<file path="config.mk">
export PLATFORM = ihp-sg13g2
export DESIGN_NAME = ascon_ctrl_fsm
export DESIGN_NICKNAME = d
export VERILOG_FILES = /design/src/rtl/ascon_ctrl_fsm.sv
export SDC_FILE = /design/constraint.sdc
export NUM_CORES = 1
export LEC_CHECK = 0
export ABC_AREA = 1
export BUFFER_PORTS_ARGS = -buffer_cell sg13g2_buf_2
export CAP_MARGIN = 10
export CORE_MARGIN = 20
export CORE_UTILIZATION = 35
export CTS_BUF_LIST = sg13g2_buf_2 sg13g2_buf_4 sg13g2_buf_8
export DETAILED_ROUTE_END_ITERATION = 8
export PLACE_DENSITY_LB_ADDON = 0.15
export RECOVER_POWER = 25
export SYNTH_ARGS = -nofsm -noshare
export SYNTH_HDL_FRONTEND = slang
export SYNTH_SLANG_ARGS = --single-unit
</file>
<file path="constraint.sdc">
create_clock -name clock_i -period 1.95 [get_ports clock_i]
set_input_delay 0.195 -clock clock_i [delete_from_list [all_inputs] [get_ports clock_i]]
set_output_delay 0.195 -clock clock_i [all_outputs]
set_load 0.005 [all_outputs]
</file>
<file path="src/rtl/ascon_ctrl_fsm.sv">
// Sequencing controller for the ASCON-128 permutation datapath: one round per clock
// through init p^a, AD/PT absorption p^b, finalisation p^a and tag release.
module ascon_ctrl_fsm #(
   parameter int unsigned ROUNDS_A  = 12,
   parameter int unsigned ROUNDS_B  = 6,
   parameter int unsigned BLK_CNT_W = 8
) (
   input  logic                 clock_i,
   input  logic                 reset_i,
   input  logic                 start_i,
   input  logic [BLK_CNT_W-1:0] ad_nb_i,
   input  logic [BLK_CNT_W-1:0] pt_nb_i,
   input  logic                 block_valid_i,
   output logic                 block_ready_o,
   output logic [3:0]           round_o,
   output logic                 input_mode_o,
   output logic                 enable_state_o,
   output logic                 xor_begin_data_o,
   output logic                 xor_begin_key_o,
   output logic                 bypass_xor_end_o,
   output logic                 mode_xor_key_o,
   output logic                 cipher_valid_o,
   output logic                 tag_valid_o,
   output logic                 busy_o
);

   localparam logic [3:0] RND_LAST = 4'(ROUNDS_A - 1);
   localparam logic [3:0] RND_B0   = 4'(12 - ROUNDS_B);

   localparam logic [2:0] S_IDLE    = 3'd0;
   localparam logic [2:0] S_INIT    = 3'd1;
   localparam logic [2:0] S_AD_WAIT = 3'd2;
   localparam logic [2:0] S_AD_RUN  = 3'd3;
   localparam logic [2:0] S_PT_WAIT = 3'd4;
   localparam logic [2:0] S_PT_RUN  = 3'd5;
   localparam logic [2:0] S_FINAL   = 3'd6;
   localparam logic [2:0] S_TAG     = 3'd7;

   logic [2:0]           state, state_d;
   logic [3:0]           rnd, rnd_d;
   logic [BLK_CNT_W-1:0] ad_cnt, ad_cnt_d;
   logic [BLK_CNT_W-1:0] pt_cnt, pt_cnt_d;
   logic                 pt_last;

   assign pt_last = (pt_cnt == BLK_CNT_W'(1));

   // State and counter registers
   always_ff @(posedge clock_i) begin
      if (reset_i) begin
         state  <= S_IDLE;
         rnd    <= 4'd0;
         ad_cnt <= '0;
         pt_cnt <= '0;
      end else begin
         state  <= state_d;
         rnd    <= rnd_d;
         ad_cnt <= ad_cnt_d;
         pt_cnt <= pt_cnt_d;
      end
   end

   // Next-state and datapath control decode
   always_comb begin
      state_d          = state;
      rnd_d            = rnd;
      ad_cnt_d         = ad_cnt;
      pt_cnt_d         = pt_cnt;
      block_ready_o    = 1'b0;
      round_o          = 4'd0;
      input_mode_o     = 1'b1;
      enable_state_o   = 1'b0;
      xor_begin_data_o = 1'b0;
      xor_begin_key_o  = 1'b0;
      bypass_xor_end_o = 1'b1;
      mode_xor_key_o   = 1'b0;
      cipher_valid_o   = 1'b0;
      tag_valid_o      = 1'b0;
      busy_o           = (state != S_IDLE);

      case (state)
         S_IDLE: begin
            if (start_i && (ad_nb_i != '0) && (pt_nb_i != '0)) begin
               ad_cnt_d = ad_nb_i;
               pt_cnt_d = pt_nb_i;
               rnd_d    = 4'd0;
               state_d  = S_INIT;
            end
         end
         S_INIT: begin
            enable_state_o = 1'b1;
            round_o        = rnd;
            input_mode_o   = (rnd != 4'd0);
            if (rnd == RND_LAST) begin
               bypass_xor_end_o = 1'b0;
               mode_xor_key_o   = 1'b1;
               state_d          = S_AD_WAIT;
            end else begin
               rnd_d = rnd + 4'd1;
            end
         end
         S_AD_WAIT: begin
            block_ready_o = 1'b1;
            round_o       = RND_B0;
            if (block_valid_i) begin
               xor_begin_data_o = 1'b1;
               enable_state_o   = 1'b1;
               ad_cnt_d         = (ad_cnt != '0) ? ad_cnt - BLK_CNT_W'(1) : ad_cnt;
               rnd_d            = RND_B0 + 4'd1;
               state_d          = S_AD_RUN;
            end
         end
         S_AD_RUN: begin
            enable_state_o = 1'b1;
            round_o        = rnd;
            if (rnd == RND_LAST) begin
               // Domain separation after the last AD block
               if (ad_cnt == '0) begin
                  bypass_xor_end_o = 1'b0;
                  state_d          = S_PT_WAIT;
               end else begin
                  state_d = S_AD_WAIT;
               end
            end else begin
               rnd_d = rnd + 4'd1;
            end
         end
         S_PT_WAIT: begin
            block_ready_o = 1'b1;
            round_o       = pt_last ? 4'd0 : RND_B0;
            if (block_valid_i) begin
               xor_begin_data_o = 1'b1;
               cipher_valid_o   = 1'b1;
               enable_state_o   = 1'b1;
               pt_cnt_d         = (pt_cnt != '0) ? pt_cnt - BLK_CNT_W'(1) : pt_cnt;
               if (pt_last) begin
                  xor_begin_key_o = 1'b1;
                  rnd_d           = 4'd1;
                  state_d         = S_FINAL;
               end else begin
                  rnd_d   = RND_B0 + 4'd1;
                  state_d = S_PT_RUN;
               end
            end
         end
         S_PT_RUN: begin
            enable_state_o = 1'b1;
            round_o        = rnd;
            if (rnd == RND_LAST) begin
               state_d = S_PT_WAIT;
            end else begin
               rnd_d = rnd + 4'd1;
            end
         end
         S_FINAL: begin
            enable_state_o = 1'b1;
            round_o        = rnd;
            if (rnd == RND_LAST) begin
               bypass_xor_end_o = 1'b0;
               mode_xor_key_o   = 1'b1;
               state_d          = S_TAG;
            end else begin
               rnd_d = rnd + 4'd1;
            end
         end
         S_TAG: begin
            tag_valid_o = 1'b1;
            rnd_d       = 4'd0;
            state_d     = S_IDLE;
         end
         default: state_d = S_IDLE;
      endcase
   end

endmodule

</file>
## Yosys cells after proc, flatten, opt, wreduce, memory -nomap -nowiden

Cells that the tools add are included.

- Register bits: 23
- Bits in latches: 0
- RAM bits: 0
- Memory bits (read-only): 0
- Logic and storage cells: 87
- Memories: 0

- Add/sub/neg operators: 3
- Multiply operators: 0
- Divide/modulo/power cells: 0
- $lt $le $gt $ge: 0
- Equality and inequality tests: 19
- Shift-type cells: 0
- Multiplexer cells: 42
- Bitwise operators: 0
- Reductions and logical operators: 19

Operator list:

| cell | count |
|---|---|
| $mux 8 | 6 |
| $pmux 8 s2 | 2 |
| $reduce_bool 8->1 | 4 |
| $mux 3 | 10 |
| $pmux 3 s8 | 1 |
| $ne 2x2->1 const B | 10 |
| $pmux 4 s5 | 1 |
| $mux 4 | 4 |
| $sub 8x1->8 const B | 2 |
| $mux 1 | 14 |
| $eq 3x3->1 const B | 4 |
| $pmux 4 s3 | 1 |
| $reduce_and 4->1 | 3 |
| $eq 8x1->1 const B | 1 |
| $logic_not 8->1 | 1 |
| $reduce_and 7->1 | 1 |
| $eq 3x2->1 const B | 2 |
| $add 4x1->4 const B | 1 |
| $eq 4x4->1 const B | 1 |
| $pmux 1 s2 | 2 |
| $reduce_bool 2->1 | 2 |
| $reduce_bool 4->1 | 1 |
| $reduce_or 2->1 | 2 |
| $reduce_or 4->1 | 1 |
| 5 further kinds | 6 |

## Longest topological paths before layout

Gate-level depths: netlist of run 1.

- Depth after elaboration: 5
- Gate-level depth with buffers: 11
- Gate-level depth less buffers: 10

## Worst setup path after synthesis of run 1

No wires, ideal clock.

- Kind: register -> register
- Start: register ad_cnt[0]
- End: register ad_cnt[6]
- Data arrival time: 1.088 ns
- Required time: 1.830 ns
- Slack: 0.742 ns
- Cell stages (with the launch flop): 10
- Path buffers: 1
- Period minus slack after synthesis: 1.208 ns
- Cell sequence: dfrbpq_1 -> nor2_2 -> nand3_1 -> nor3_2 -> nand3_1 -> nand2_2 -> nand2_2 -> buf_8 -> nor2b_1 -> nor2_1

- Word-level cells in the longest chain between the ends: 4
- Elaborated cells between the ends (all ways): 7

Ends and longest elaborated chain:

| item | line | source |
|---|---|---|
| start: declaration | 41 | `logic [BLK_CNT_W-1:0] ad_cnt, ad_cnt_d;` |
| start signal: assignment | 57 | `ad_cnt <= ad_cnt_d;` |
| $sub 8x1->8 | 107 | `ad_cnt_d = (ad_cnt != '0) ? ad_cnt - BLK_CNT_W'(1) : ad_cnt;` |
| $mux 8 | 107 |  |
| $mux 8 | 104 | `if (block_valid_i) begin` |
| $pmux 8 s2 | 80 | `case (state)` |

Parallel ways exist; a longest one is shown, timed or not. The select of a mux whose other input is x is not followed.
A chain may end at the register's enable or synchronous reset.

## Final worst setup path of run 1

- Start: register ad_cnt[0]
- End: output bypass_xor_end_o

- Word-level cells in the longest chain between the ends: 4

Ends and longest elaborated chain:

| item | line | source |
|---|---|---|
| $logic_not 8->1 | 117 | `if (ad_cnt == '0) begin` |
| $mux 1 | 117 |  |
| $mux 1 | 115 | `if (rnd == RND_LAST) begin` |
| $pmux 1 s2 | 80 |  |
| end: declaration | 20 | `output logic bypass_xor_end_o,` |

No other way between the ends.

==> summary.txt, run 1 <==
STA
  • Minimum clock period: about 1.6 ns
  • RSZ-0062 raised after global routing: false
  • Hold WS: approximately 0.2 ns
  • Fin. max-slew vios: 0
  • Slew @ Worst Pin: 0.329 ns
  • Final Hold Violating Endpoints: 0
  • Max-fanout violation count: 0
  • Max Clk Rate: 612 MHz
  • Final setup TNS: 0 ns
  • Skew final: 0.00709 ns
  • Final setup vio count: 0
  • Max_slew headroom: roughly 87%
  • Crit share post-route: 83.8%

Route
  • Antenna-violating nets left: 0
  • Routed wire length: 6570 µm
  • Vias per cell: 5.25
  • Metal2 WL: 3470 µm
  • Iter 0 DRT Violations: 51
  • DRT Pass-1 Iters: 4
  • Via Count: 1817
  • # DRC: 0
  • Routed wire per std cell: 19.0 µm
  • Metal4 WL post-DR: approximately 130 µm
  • WL Metal3: 2970 µm

CTS
  • CTS max path bufs: 2
  • Post-CTS sizing: 0
  • Clock Latency Late Sink: roughly 0.2 ns
  • Post-CTS Setup Inserts: 0
  • Clock transition at path regs: 0.05 ns
  • Clock root buffer: buf_4
  • CTS Hold Bufs: 0
  • CTS H-tree depth: 2
  • CTS tree: done
  • CTS Buf Count: 5
  • # clock sinks: 23

Setup path
  • Register-to-Register Path Depth: 9
  • Worst R2R Setup Slack: 0.43 ns
  • Crit path to: bypass_xor_end_o
  • Arr. time, crit path: 1.44 ns
  • Req. time, crit path: ~1.8 ns
  • CP endpoint kind: output port
  • Reg2reg end: rnd[2]
  • Worst r2r src: state[0]
  • Crit-path max FO: 4
  • Type of origin of the critical path: register
  • Crit path from: ad_cnt[0]
  • Crit Path Category: register to output port

Die
  • Tap Cells: 0
  • Die area: around 19000 µm²
  • Starting density of the core: a little under two fifths
  • I/O pin count: 34
  • Core Footprint: just under 9000 µm²
  • Die H: 136 µm
  • Die W: between 100 and 150 µm
  • Std cell rows: 24

Yosys
  • Simple-Gate Fraction of Synth Area: 45.9%
  • Post-synthesis cell area: 3240 µm²
  • Largest family of logic cells by synthesized area: simple AND/OR/NAND/NOR gates
  • Netlist cell types: 26
  • XOR/XNOR Fraction of Synth Area: 3.59%
  • YS warnings: 1
  • Post-synthesis compound-gate area fraction: 8.57%
  • Post-synthesis sequential area ratio: 34.8%
  • Synthesized flop and latch total: 23
  • Mapped Cells: 281
  • Synth Area per Inst: 11.5 µm²
  • Mux contribution to synthesized area: 0%

Power and ir drop
  • Clock share of power: between 10% and 20%
  • P_int: 1.26 mW
  • Sequential share of power: about 48%
  • Switching Share: 35.1%
  • Leak Pwr: 314 nW
  • Max IR drop VDD: 6.14 mV
  • Combinational share of power: a little over two fifths
  • Total power: about 1.9 mW
  • Switching power: between 0.6 and 0.7 mW
  • PwrDens: around 520 nW/µm²

Global routing
  • All-Layer GR Usage: 5.14%
  • Global-route wire length before repair: 10700 µm
  • Initial antenna violation count: 0
  • Global route total overflow: 0
  • Vias in the first global route: 1893
  • Pin count of the biggest net entering global routing: 9

Layout
  • Multi-input logic area: 1870 µm²
  • Cell area after layout: approximately 3800 µm²
  • Share of layout cells above drive strength 1: 12.1%
  • Fin cells: between 300 and 400
  • Filler cell count: ~600
  • Register cell area after layout: 1130 µm²
  • Antenna cells: 0
  • NumNets Final: between 300 and 400
  • Layout area overhead: 16.1%

Placed design
  • RePlAce Congestion: between 0.4 and 0.5
  • Port bufs: 33
  • DP Cell Count: 340
  • Post-DP HPWL: between 5000 and 6000 µm
  • Placed cell area: 3700 µm²

Worst hold path
  • Worst min path class: input port to register

Outcome
  • Outcome: complete, no violations

Run
  • Max Cap Violations: 0
## through the flow
step | setup slack [ns] | util [%]
final | 0.315 | 43.2
after global routing | 0.141 | 43.2
after CTS | 0.297 | 43.4
after detailed placement | 0.468 | 42.5
after global placement | 0.486 | 42.5
after floorplan | 0.742 | -
## synthesized netlist by cell type (all sizes together)
cell type / count / area [µm²]
nor2: 67 / 494
nand2: 65 / 494
inv: 30 / 165
dfrbpq: 23 / 1130
a21oi: 19 / 172
nor2b: 14 / 127
nor3: 14 / 142
nand3: 13 / 118
o21ai: 9 / 81.6
nand2b: 6 / 54.4
xnor2: 6 / 87.1
buf: 5 / 59.9
nand4: 2 / 21.8
xor2: 2 / 29.0
a21o: 1 / 12.7
a22oi: 1 / 10.8
and3: 1 / 12.7
nand3b: 1 / 12.7
nor4: 1 / 10.9
tiehi: 1 / 7.26
## state kept, by name (all words and copies together) (netlist names)
register,count
ad_cnt,8
pt_cnt,8
rnd,4
state,3
## critical path: stages, from the launching register on
cell and delay (ns):
dfrbpq_1 0.22, nor2_2 0.10, nand3_1 0.20, nor3_2 0.16, nand3_1 0.20, nand2b_1 0.16
a21o_1 0.13, buf_2 0.08
## final cells by class
type / instances / area share, %
Multi-Input combinational cell: 222 / 49.7
Sequential cell: 23 / 30.0
Timing Repair Buffer: 42 / 9.45
Tie cell: 23 / 4.44
Inverter: 30 / 4.39
Clock buffer: 5 / 1.93
Clock inverter: 1 / 0.145
## power by group through the flow
stage / logic [mW] / clock network, mW / registers (mW)
floorplan: 0.629 / 0 / 0.915
global placement: 0.815 / 0 / 0.935
detailed placement: 0.812 / 0 / 0.936
CTS: 0.816 / 0.217 / 0.927
global route: 0.933 / 0.235 / 0.937
finish: 0.811 / 0.209 / 0.926
## cells by family (layout without fill, tap and decap cells)
group / Yosys count / after routing
simple gates: 184 / 184
buf+inv: 35 / 78
compound gates: 30 / 30
flops: 23 / 23
xor+xnor: 8 / 8
other cells: 1 / 23
## how the worst min path moves through the flow
stage / from / endpoint / slack (ns) / depth (start not counted)
detailed placement: ad_cnt[2] / ad_cnt[2] / 0.30 / 2
finish: reset_i / pt_cnt[4] / 0.20 / 2
CTS: reset_i / pt_cnt[4] / 0.20 / 2
floorplan: ad_cnt[2] / ad_cnt[2] / 0.29 / 2
global placement: ad_cnt[3] / ad_cnt[3] / 0.30 / 2
global route: reset_i / pt_cnt[4] / 0.20 / 2
## cells in the final DEF (no fill, tap or decap)
cell type,synthesis,layout
nand2_1,59,59
a21oi_1,19,19
xnor2_1,6,6
buf_2,0,28
tiehi,1,23
nand2b_1,6,6
dfrbpq_1,23,23
nor4_1,1,1
nand3_1,13,13
a21o_1,1,1
inv_2,1,1
buf_1,3,14
nor2_1,65,66
nand4_1,2,2
xor2_1,2,2
nor2_2,2,1
nand2_2,6,6
nand3b_1,1,1
nor3_1,12,13
nor2b_1,14,14
buf_4,1,5
o21ai_1,9,9
inv_1,29,30
a22oi_1,1,1
and3_1,1,1
nor3_2,2,1
## routing by layer
metal | vias to the layer above | track usage (%) | part of all wire, %
Metal3 | 19 | 8.30 | 45
Metal1 | 1006 | - | -
Metal5 | - | 0 | 0
Metal4 | 0 | 0 | 2.0
Metal2 | 792 | 12.8 | 53
No activity file was read; power rests on OpenSTA's default activity.
==> run 2: changes to the inputs <==
Settings changed: ABC_AREA 1 to 0.
Clock period 1.95 ns to 1.7 ns, I/O delays scaled along.
==> run 2 against run 1 <==
Worst hold slack worse by 0.078 ns. Sequential share of layout area up 0.83 points. Design area down 2.7%. Critical path type unchanged.
==> summary.txt, run 2 <==
Setup path
  • Critical path's slowest cell: dfrbpq_1 (unchanged)
  • Arr. time, crit path: 1.28 ns (was 1.44 ns)
  • Req. time, crit path: 1.53 ns (was 1.75 ns)
  • CP endpoint kind: output port (unchanged)
  • Crit Path Category: register to output port (unchanged)
  • Worst R2R Setup Slack: 0.29 ns (was 0.43 ns)
  • Critical Path Most Common Cell: buf_1 (was nand3_1)
  • Worst path top cell family by delay: buffers and inverters (was simple AND/OR/NAND/NOR gates)
  • Worst path bufs/invs: 4 (was 1)
  • Type of origin of the critical path: register (unchanged)
  • Critical path's largest stage delay: 0.26 ns (was 0.22 ns)
  • Crit-path max FO: 6 (was 4)
  • Crit-path cells: buf_1 -> inv_1 -> buf_1 -> nor2_1 -> nand2_1 -> a21oi_1 -> buf_2 (was nor2_2 -> nand3_1 -> nor3_2 -> nand3_1 -> nand2b_1 -> a21o_1 -> buf_2)

Layout
  • Biggest regs: ad_cnt x8, pt_cnt x8, rnd x4 (unchanged)
  • Share of layout cells above drive strength 1: 13.2% (was 12.1%)
  • Fin cells: 302 (was 346)
  • NumNets Final: 323 (was 367)
  • Commonest non-fill, non-tap cell in the layout: nand2_1 (was nor2_1)
  • Layout area overhead: 15.5% (was 16.1%)
  • Antenna cells: 0 (unchanged)
  • Commonest non-fill, non-tap cells in the layout: nand2_1 (31), a21oi_1 (29), o21ai_1 (29) (was nor2_1 (66), nand2_1 (59), inv_1 (30))

Global routing
  • Pin count of the biggest net entering global routing: 9 (unchanged)
  • Vias in the first global route: 1770 (was 1893)
  • All-Layer GR Usage: 5.21% (was 5.14%)
  • Global route total overflow: 0 (unchanged)
  • Initial antenna violation count: 0 (unchanged)
  • Global-route wire length before repair: 10600 µm (was 10700 µm)

Route
  • Vias per cell: 5.79 (was 5.25)
  • Antenna-violating nets left: 0 (unchanged)
  • DRT Pass-1 Iters: 4 (unchanged)
  • WL Metal3: 2990 µm (was 2970 µm)
  • Via Count: 1750 (was 1817)
  • Metal2 WL: 3480 µm (was 3470 µm)
  • Routed wire per std cell: 22.0 µm (was 19.0 µm)
  • # DRC: 0 (unchanged)
  • Metal4 WL post-DR: 175 µm (was 131 µm)
  • Routed wire length: 6650 µm (was 6570 µm)
  • Highest routed layer: Metal4 (unchanged)
  • Iter 0 DRT Violations: 119 (was 51)

Power and ir drop
  • Max IR drop VDD: 7.37 mV (was 6.14 mV)
  • Leak Pwr: 315 nW (was 314 nW)
  • PwrDens: 519 nW/µm² (was 518 nW/µm²)

Die
  • Std cell rows: 24 (unchanged)
  • I/O pin count: 34 (unchanged)
  • Core Footprint: 8580 µm² (was 8710 µm²)
  • Die W: 135 µm (was 136 µm)
  • Die H: 135 µm (was 136 µm)
  • Die area: 18300 µm² (was 18500 µm²)
  • Tap Cells: 0 (unchanged)
  • Starting density of the core: 36.9% (was 37.2%)

Yosys
  • Synth top area share: 35.6% (was 34.8%)
  • Synth Area per Inst: 13.4 µm² (was 11.5 µm²)
  • Area leader, netlist: dfrbpq_1 (unchanged)
  • Largest family of logic cells by synthesized area: simple AND/OR/NAND/NOR gates (unchanged)
  • Post-synthesis sequential area ratio: 35.6% (was 34.8%)
  • XOR/XNOR Fraction of Synth Area: 0.916% (was 3.59%)
  • Synthesized flop and latch total: 23 (unchanged)
  • Mux contribution to synthesized area: 4.58% (was 0%)
  • Post-synthesis cell area: 3170 µm² (was 3240 µm²)
  • YS warnings: 1 (unchanged)
  • Ys flop type: dfrbpq_1 (unchanged)
  • Simple-Gate Fraction of Synth Area: 28.8% (was 45.9%)
  • Post-synth top cells: nand2_1 (31), a21oi_1 (29), o21ai_1 (29) (was nor2_1 (65), nand2_1 (59), inv_1 (29))
  • Post-synthesis compound-gate area fraction: 22.9% (was 8.57%)
  • Mapped Cells: 236 (was 281)
  • Most instantiated library cell after synthesis: nand2_1 (was nor2_1)
  • Top post-synthesis cells by area: dfrbpq_1 (36%), a21oi_1 (8.3%), o21ai_1 (8.3%), nand2_1 (7.1%), nor2_1 (5.7%) (was dfrbpq_1 (35%), nor2_1 (15%), nand2_1 (13%), a21oi_1 (5.3%), inv_1 (4.9%))
  • Netlist cell types: 33 (was 26)

Placed design
  • Post-DP HPWL: 5330 µm (was 5350 µm)
  • Port bufs: 33 (unchanged)
  • Pre-CTS WS: 0.165 ns (was 0.468 ns)
  • DP Cell Count: 296 (was 340)
  • RePlAce Congestion: 0.502 (was 0.477)

STA
  • Post-route setup slack: 0.249 ns (was 0.315 ns)
  • Slew @ Worst Pin: 0.368 ns (was 0.329 ns)
  • Max-fanout violation count: 0 (unchanged)
  • Hold WS: 0.126 ns (was 0.204 ns)
  • Max Clk Rate: 689 MHz
  • RSZ-0062 raised after global routing: false (unchanged)
  • Minimum clock period: 1.45 ns
  • Skew final: 0.00562 ns (was 0.00709 ns)
  • Fin. max-slew vios: 0 (unchanged)
  • Final setup TNS: 0 ns (unchanged)
  • Final setup vio count: 0 (unchanged)
  • Final Hold Violating Endpoints: 0 (unchanged)
  • Crit share post-route: 85.4%
  • Max_slew headroom: 85.3% (was 86.9%)

CTS
  • CTS H-tree depth: 2 (unchanged)
  • Clock Latency Late Sink: 0.19 ns (was 0.20 ns)
  • Clock transition at path regs: 0.04 ns (was 0.05 ns)
  • CTS tree: done (unchanged)
  • CTS Hold Bufs: 0 (unchanged)
  • CTS Buf Count: 5 (unchanged)
  • Clock root buffer: buf_4 (unchanged)
  • CTS max path bufs: 2 (unchanged)
  • Post-CTS sizing: 0 (unchanged)
  • Post-CTS Setup Inserts: 0 (unchanged)
  • # clock sinks: 23 (unchanged)

Outcome
  • Outcome: complete, no violations (unchanged)

Run
  • Max Cap Violations: 0 (unchanged)

Worst hold path
  • Worst min path class: input port to register (unchanged)
run 2: cell types whose count changed in the layout (fill, tap and decap cells not counted), moves of 7 or more:
cell	previous run	this run
inv_1	30	13
nor2_1	66	26
nor2b_1	14	3
nand2_1	59	31
mux2_1	0	8
a21oi_1	19	29
buf_1	14	21
o21ai_1	9	29
run 2: worst register-to-register path, stage by stage (launching register included):
cell      delay, ns
dfrbpq_1       0.26
nor2_2         0.08
and2_1         0.19
a221oi_1       0.32
and2_2         0.21
mux2_1         0.17
and2_1         0.08
run 2: stage by stage:
stage | utilization [%] | cell area (µm²) | total power [mW]
floorplan | - | 3330 | 1.51
global placement | 41.9 | 3590 | 1.69
detailed placement | 41.9 | 3590 | 1.68
CTS | 42.8 | 3670 | 1.92
global route | 42.7 | 3660 | 2.03
finish | 42.7 | 3660 | 1.90
run 2: cells by family (layout without fill, tap and decap cells):
group	Yosys count	in the layout
AOI/OAI and AO/OA	74	74
and+or+nand+nor	104	104
muxes	8	8
buffers and inverters	24	68
other	1	23
DFF	23	23
xor gates and xnor gates	2	2
run 2: where the power goes:
| group | internal, mW | total [mW] | switching [mW] |
|---|---|---|---|
| combinational | 0.289 | 0.719 | 0.430 |
| sequential | 0.876 | 0.943 | 0.0675 |
| clock | 0.110 | 0.235 | 0.125 |
run 2: cell type report:
type / count / area (µm²)
Inverter: 13 / 72.6
Clock buffer: 5 / 72.6
Multi-Input combinational cell: 188 / 1810
Fill cell: 569 / 4920
Timing Repair Buffer: 49 / 406
Sequential cell: 23 / 1130
Tie cell: 23 / 167
Clock inverter: 1 / 5.44
run 2: final timing paths:
check,startpoint,end,cells past startpoint
setup / recovery,state[0],mode_xor_key_o,7
hold / removal,reset_i,rnd[2],2
setup reg to reg,state[0],rnd[0],6
hold reg to reg,ad_cnt[4],ad_cnt[4],2
run 2: per-layer routing:
layer	track usage [%]	up-vias
Metal5	0	-
Metal4	0	0
Metal3	8.28	27
Metal2	13.2	773
Metal1	-	950
==> run 3: changes to the inputs <==
Settings changed: CELL_PAD_IN_SITES_DETAIL_PLACEMENT set to 1, CELL_PAD_IN_SITES_GLOBAL_PLACEMENT set to 2.
==> run 3 against run 2 <==
Fmax fell by 5.4%. Sequential power hardly changed. Critical path depth is the same. First-iteration DRC count is 28% lower. Register-to-register slack improved by 0.10 ns. Sequential share of layout area shrank 0.14 points. Sequential cell count unchanged. Worst setup slack worse by 0.083 ns. Core utilization up 0.19 points. Critical path type unchanged.
==> summary.txt, run 3 (synthesized netlist as in run 2, its figures left out) <==
CTS
  • # clock sinks: 23 (unchanged)
  • Clock Latency Late Sink: 0.20 ns (was 0.19 ns)
  • CTS Buf Count: 5 (unchanged)
  • Clock transition at path regs: 0.05 ns (was 0.04 ns)
  • Post-CTS sizing: 0 (unchanged)
  • CTS tree: done (unchanged)
  • CTS H-tree depth: 2 (unchanged)
  • CTS max path bufs: 2 (unchanged)
  • CTS Hold Bufs: 0 (unchanged)
  • Clock root buffer: buf_4 (unchanged)
  • Post-CTS Setup Inserts: 0 (unchanged)

Route
  • Iter 0 DRT Violations: 86 (was 119)
  • Vias per cell: 5.73 (was 5.79)
  • Metal2 WL: 4160 µm (was 3480 µm)
  • Routed wire length: 7460 µm (was 6650 µm)
  • # DRC: 0 (unchanged)
  • Metal4 WL post-DR: 61 µm (was 175 µm)
  • Routed wire per std cell: 24.5 µm (was 22.0 µm)
  • Antenna-violating nets left: 0 (unchanged)
  • WL Metal3: 3240 µm (was 2990 µm)
  • Via Count: 1742 (was 1750)
  • DRT Pass-1 Iters: 4 (unchanged)

Placed design
  • RePlAce Congestion: 0.503 (was 0.502)
  • Post-DP HPWL: 6000 µm (was 5330 µm)
  • Port bufs: 33 (unchanged)
  • DP Cell Count: 298 (was 296)

Global routing
  • Global-route wire length before repair: 11800 µm (was 10600 µm)
  • All-Layer GR Usage: 5.82% (was 5.21%)
  • Global route total overflow: 0 (unchanged)
  • Pin count of the biggest net entering global routing: 9 (unchanged)
  • Grt Metal2 use: 15.0% (was 13.2%)
  • GR Util Metal4: 0% (unchanged)
  • Initial antenna violation count: 0 (unchanged)
  • Top Usage Layer GRT: Metal2 (unchanged)
  • Vias in the first global route: 1897 (was 1770)
  • GR Util Metal3: 9.02% (was 8.28%)

STA
  • Final setup vio count: 0 (unchanged)
  • Crit share post-route: 90.2% (was 85.4%)
  • RSZ-0062 raised after global routing: false (unchanged)
  • Max Clk Rate: 652 MHz (was 689 MHz)
  • Max_slew headroom: 86.0% (was 85.3%)
  • Minimum clock period: 1.53 ns (was 1.45 ns)
  • Fin. max-slew vios: 0 (unchanged)
  • Final setup TNS: 0 ns (unchanged)
  • Slew @ Worst Pin: 0.351 ns (was 0.368 ns)
  • Max-fanout violation count: 0 (unchanged)
  • Final Hold Violating Endpoints: 0 (unchanged)
  • Skew final: 0.0118 ns (was 0.00562 ns)

Power and ir drop
  • Leak Pwr: 288 nW (was 315 nW)
  • Max IR drop VDD: 3.05 mV (was 7.37 mV)
  • PwrDens: 527 nW/µm² (was 519 nW/µm²)

Setup path
  • Crit-path cells: buf_1 -> inv_1 -> buf_1 -> nor2_1 -> o21ai_1 -> a21o_1 -> buf_2 (was buf_1 -> inv_1 -> buf_1 -> nor2_1 -> nand2_1 -> a21oi_1 -> buf_2)
  • Worst R2R Setup Slack: 0.39 ns (was 0.29 ns)
  • Critical path's largest stage delay: 0.22 ns (was 0.26 ns)
  • Worst r2r src: ad_cnt[0] (was state[0])
  • CP Depth: 7 (unchanged)
  • Reg2reg end: ad_cnt[2] (was rnd[0])
  • CP endpoint kind: output port (unchanged)
  • Critical Path Most Common Cell: buf_1 (unchanged)
  • Type of origin of the critical path: register (unchanged)
  • Crit path to: bypass_xor_end_o (was mode_xor_key_o)
  • Crit Path Category: register to output port (unchanged)
  • Crit path from: state[0] (unchanged)
  • Register-to-Register Path Depth: 6 (unchanged)
  • Crit-path max FO: 8 (was 6)
  • Req. time, crit path: 1.53 ns (about the same)
  • Arr. time, crit path: 1.36 ns (was 1.28 ns)
  • Worst path top cell family by delay: buffers and inverters (unchanged)
  • Worst path bufs/invs: 4 (unchanged)
  • Critical path's slowest cell: dfrbpq_1 (unchanged)

Layout
  • Finished Core Util: 42.9% (was 42.7%)
  • Share of layout cells above drive strength 1: 13.5% (was 13.2%)
  • Biggest regs: ad_cnt x8, pt_cnt x8, rnd x4 (unchanged)
  • Fin cells: 304 (was 302)
  • NumNets Final: 325 (was 323)
  • Commonest non-fill, non-tap cells in the layout: nand2_1 (31), a21oi_1 (29), o21ai_1 (29), buf_2 (29), nor2_1 (26) (was nand2_1 (31), a21oi_1 (29), o21ai_1 (29))
  • Layout area overhead: 16.0% (was 15.5%)
  • Antenna cells: 0 (unchanged)
  • Commonest non-fill, non-tap cell in the layout: nand2_1 (unchanged)

Die
  • Tap Cells: 0 (unchanged)
  • Core Footprint: 8580 µm² (unchanged)
  • Die W: 135 µm (unchanged)
  • I/O pin count: 34 (unchanged)
  • Die area: 18300 µm² (unchanged)
  • Die H: 135 µm (unchanged)
  • Std cell rows: 24 (unchanged)
  • Starting density of the core: 36.9% (unchanged)

Run
  • Max Cap Violations: 0 (unchanged)

Outcome
  • Outcome: complete, no violations (unchanged)

Worst hold path
  • Worst min path class: input port to register (unchanged)
## run 3: cell count changes in the layout (fill, tap and decap cells not counted)
cell   change
buf_2      +1
buf_1      +1
## run 3: layout make-up
type	instances	area (µm²)
tie cells	23	167
flip-flops and latches	23	1130
repair buffers	51	423
multi-input cells	188	1810
clock buffers	5	72.6
clock inverters	1	5.44
inverters	13	72.6
fillers	652	4900
## run 3: worst register-to-register path, stage by stage (launching register included)
cell and delay, ns:
dfrbpq_1 0.19, nor3_1 0.17, and3_1 0.23, nor3_1 0.07
nor2_1 0.29, o21ai_1 0.14, a21oi_1 0.09
## run 3: layer usage
layer | part of all wire [%] | up-vias
Metal4 | 0.82 | 0
Metal2 | 56 | 769
Metal3 | 43 | 17
Metal1 | - | 956
Metal5 | 0 | -
## run 3: report_power, final
part           internal, mW  switching [mW]
registers             0.876          0.0680
logic                 0.296           0.453
clock network         0.111           0.134
total                  1.28           0.655
## run 3: worst min path at each step
stage / cells after the start / slack, ns / start / to
finish: 2 / 0.12 / reset_i / rnd[1]
global route: 2 / 0.11 / reset_i / rnd[2]
CTS: 2 / 0.11 / reset_i / rnd[1]
detailed placement: 2 / 0.31 / ad_cnt[4] / ad_cnt[4]
global placement: 2 / 0.30 / pt_cnt[7] / pt_cnt[7]
floorplan: 1 / 0.23 / reset_i / rnd[3]
## run 3: stage by stage
step	cell area, µm²	setup WS (ns)	power [mW]	hold slack [ns]
after floorplan	3330	0.467	1.51	0.229
after global placement	3610	0.174	1.71	0.301
after detailed placement	3610	0.161	1.72	0.307
after CTS	3690	0.145	1.97	0.110
after global routing	3680	0.0451	2.08	0.111
final	3680	0.166	1.94	0.116
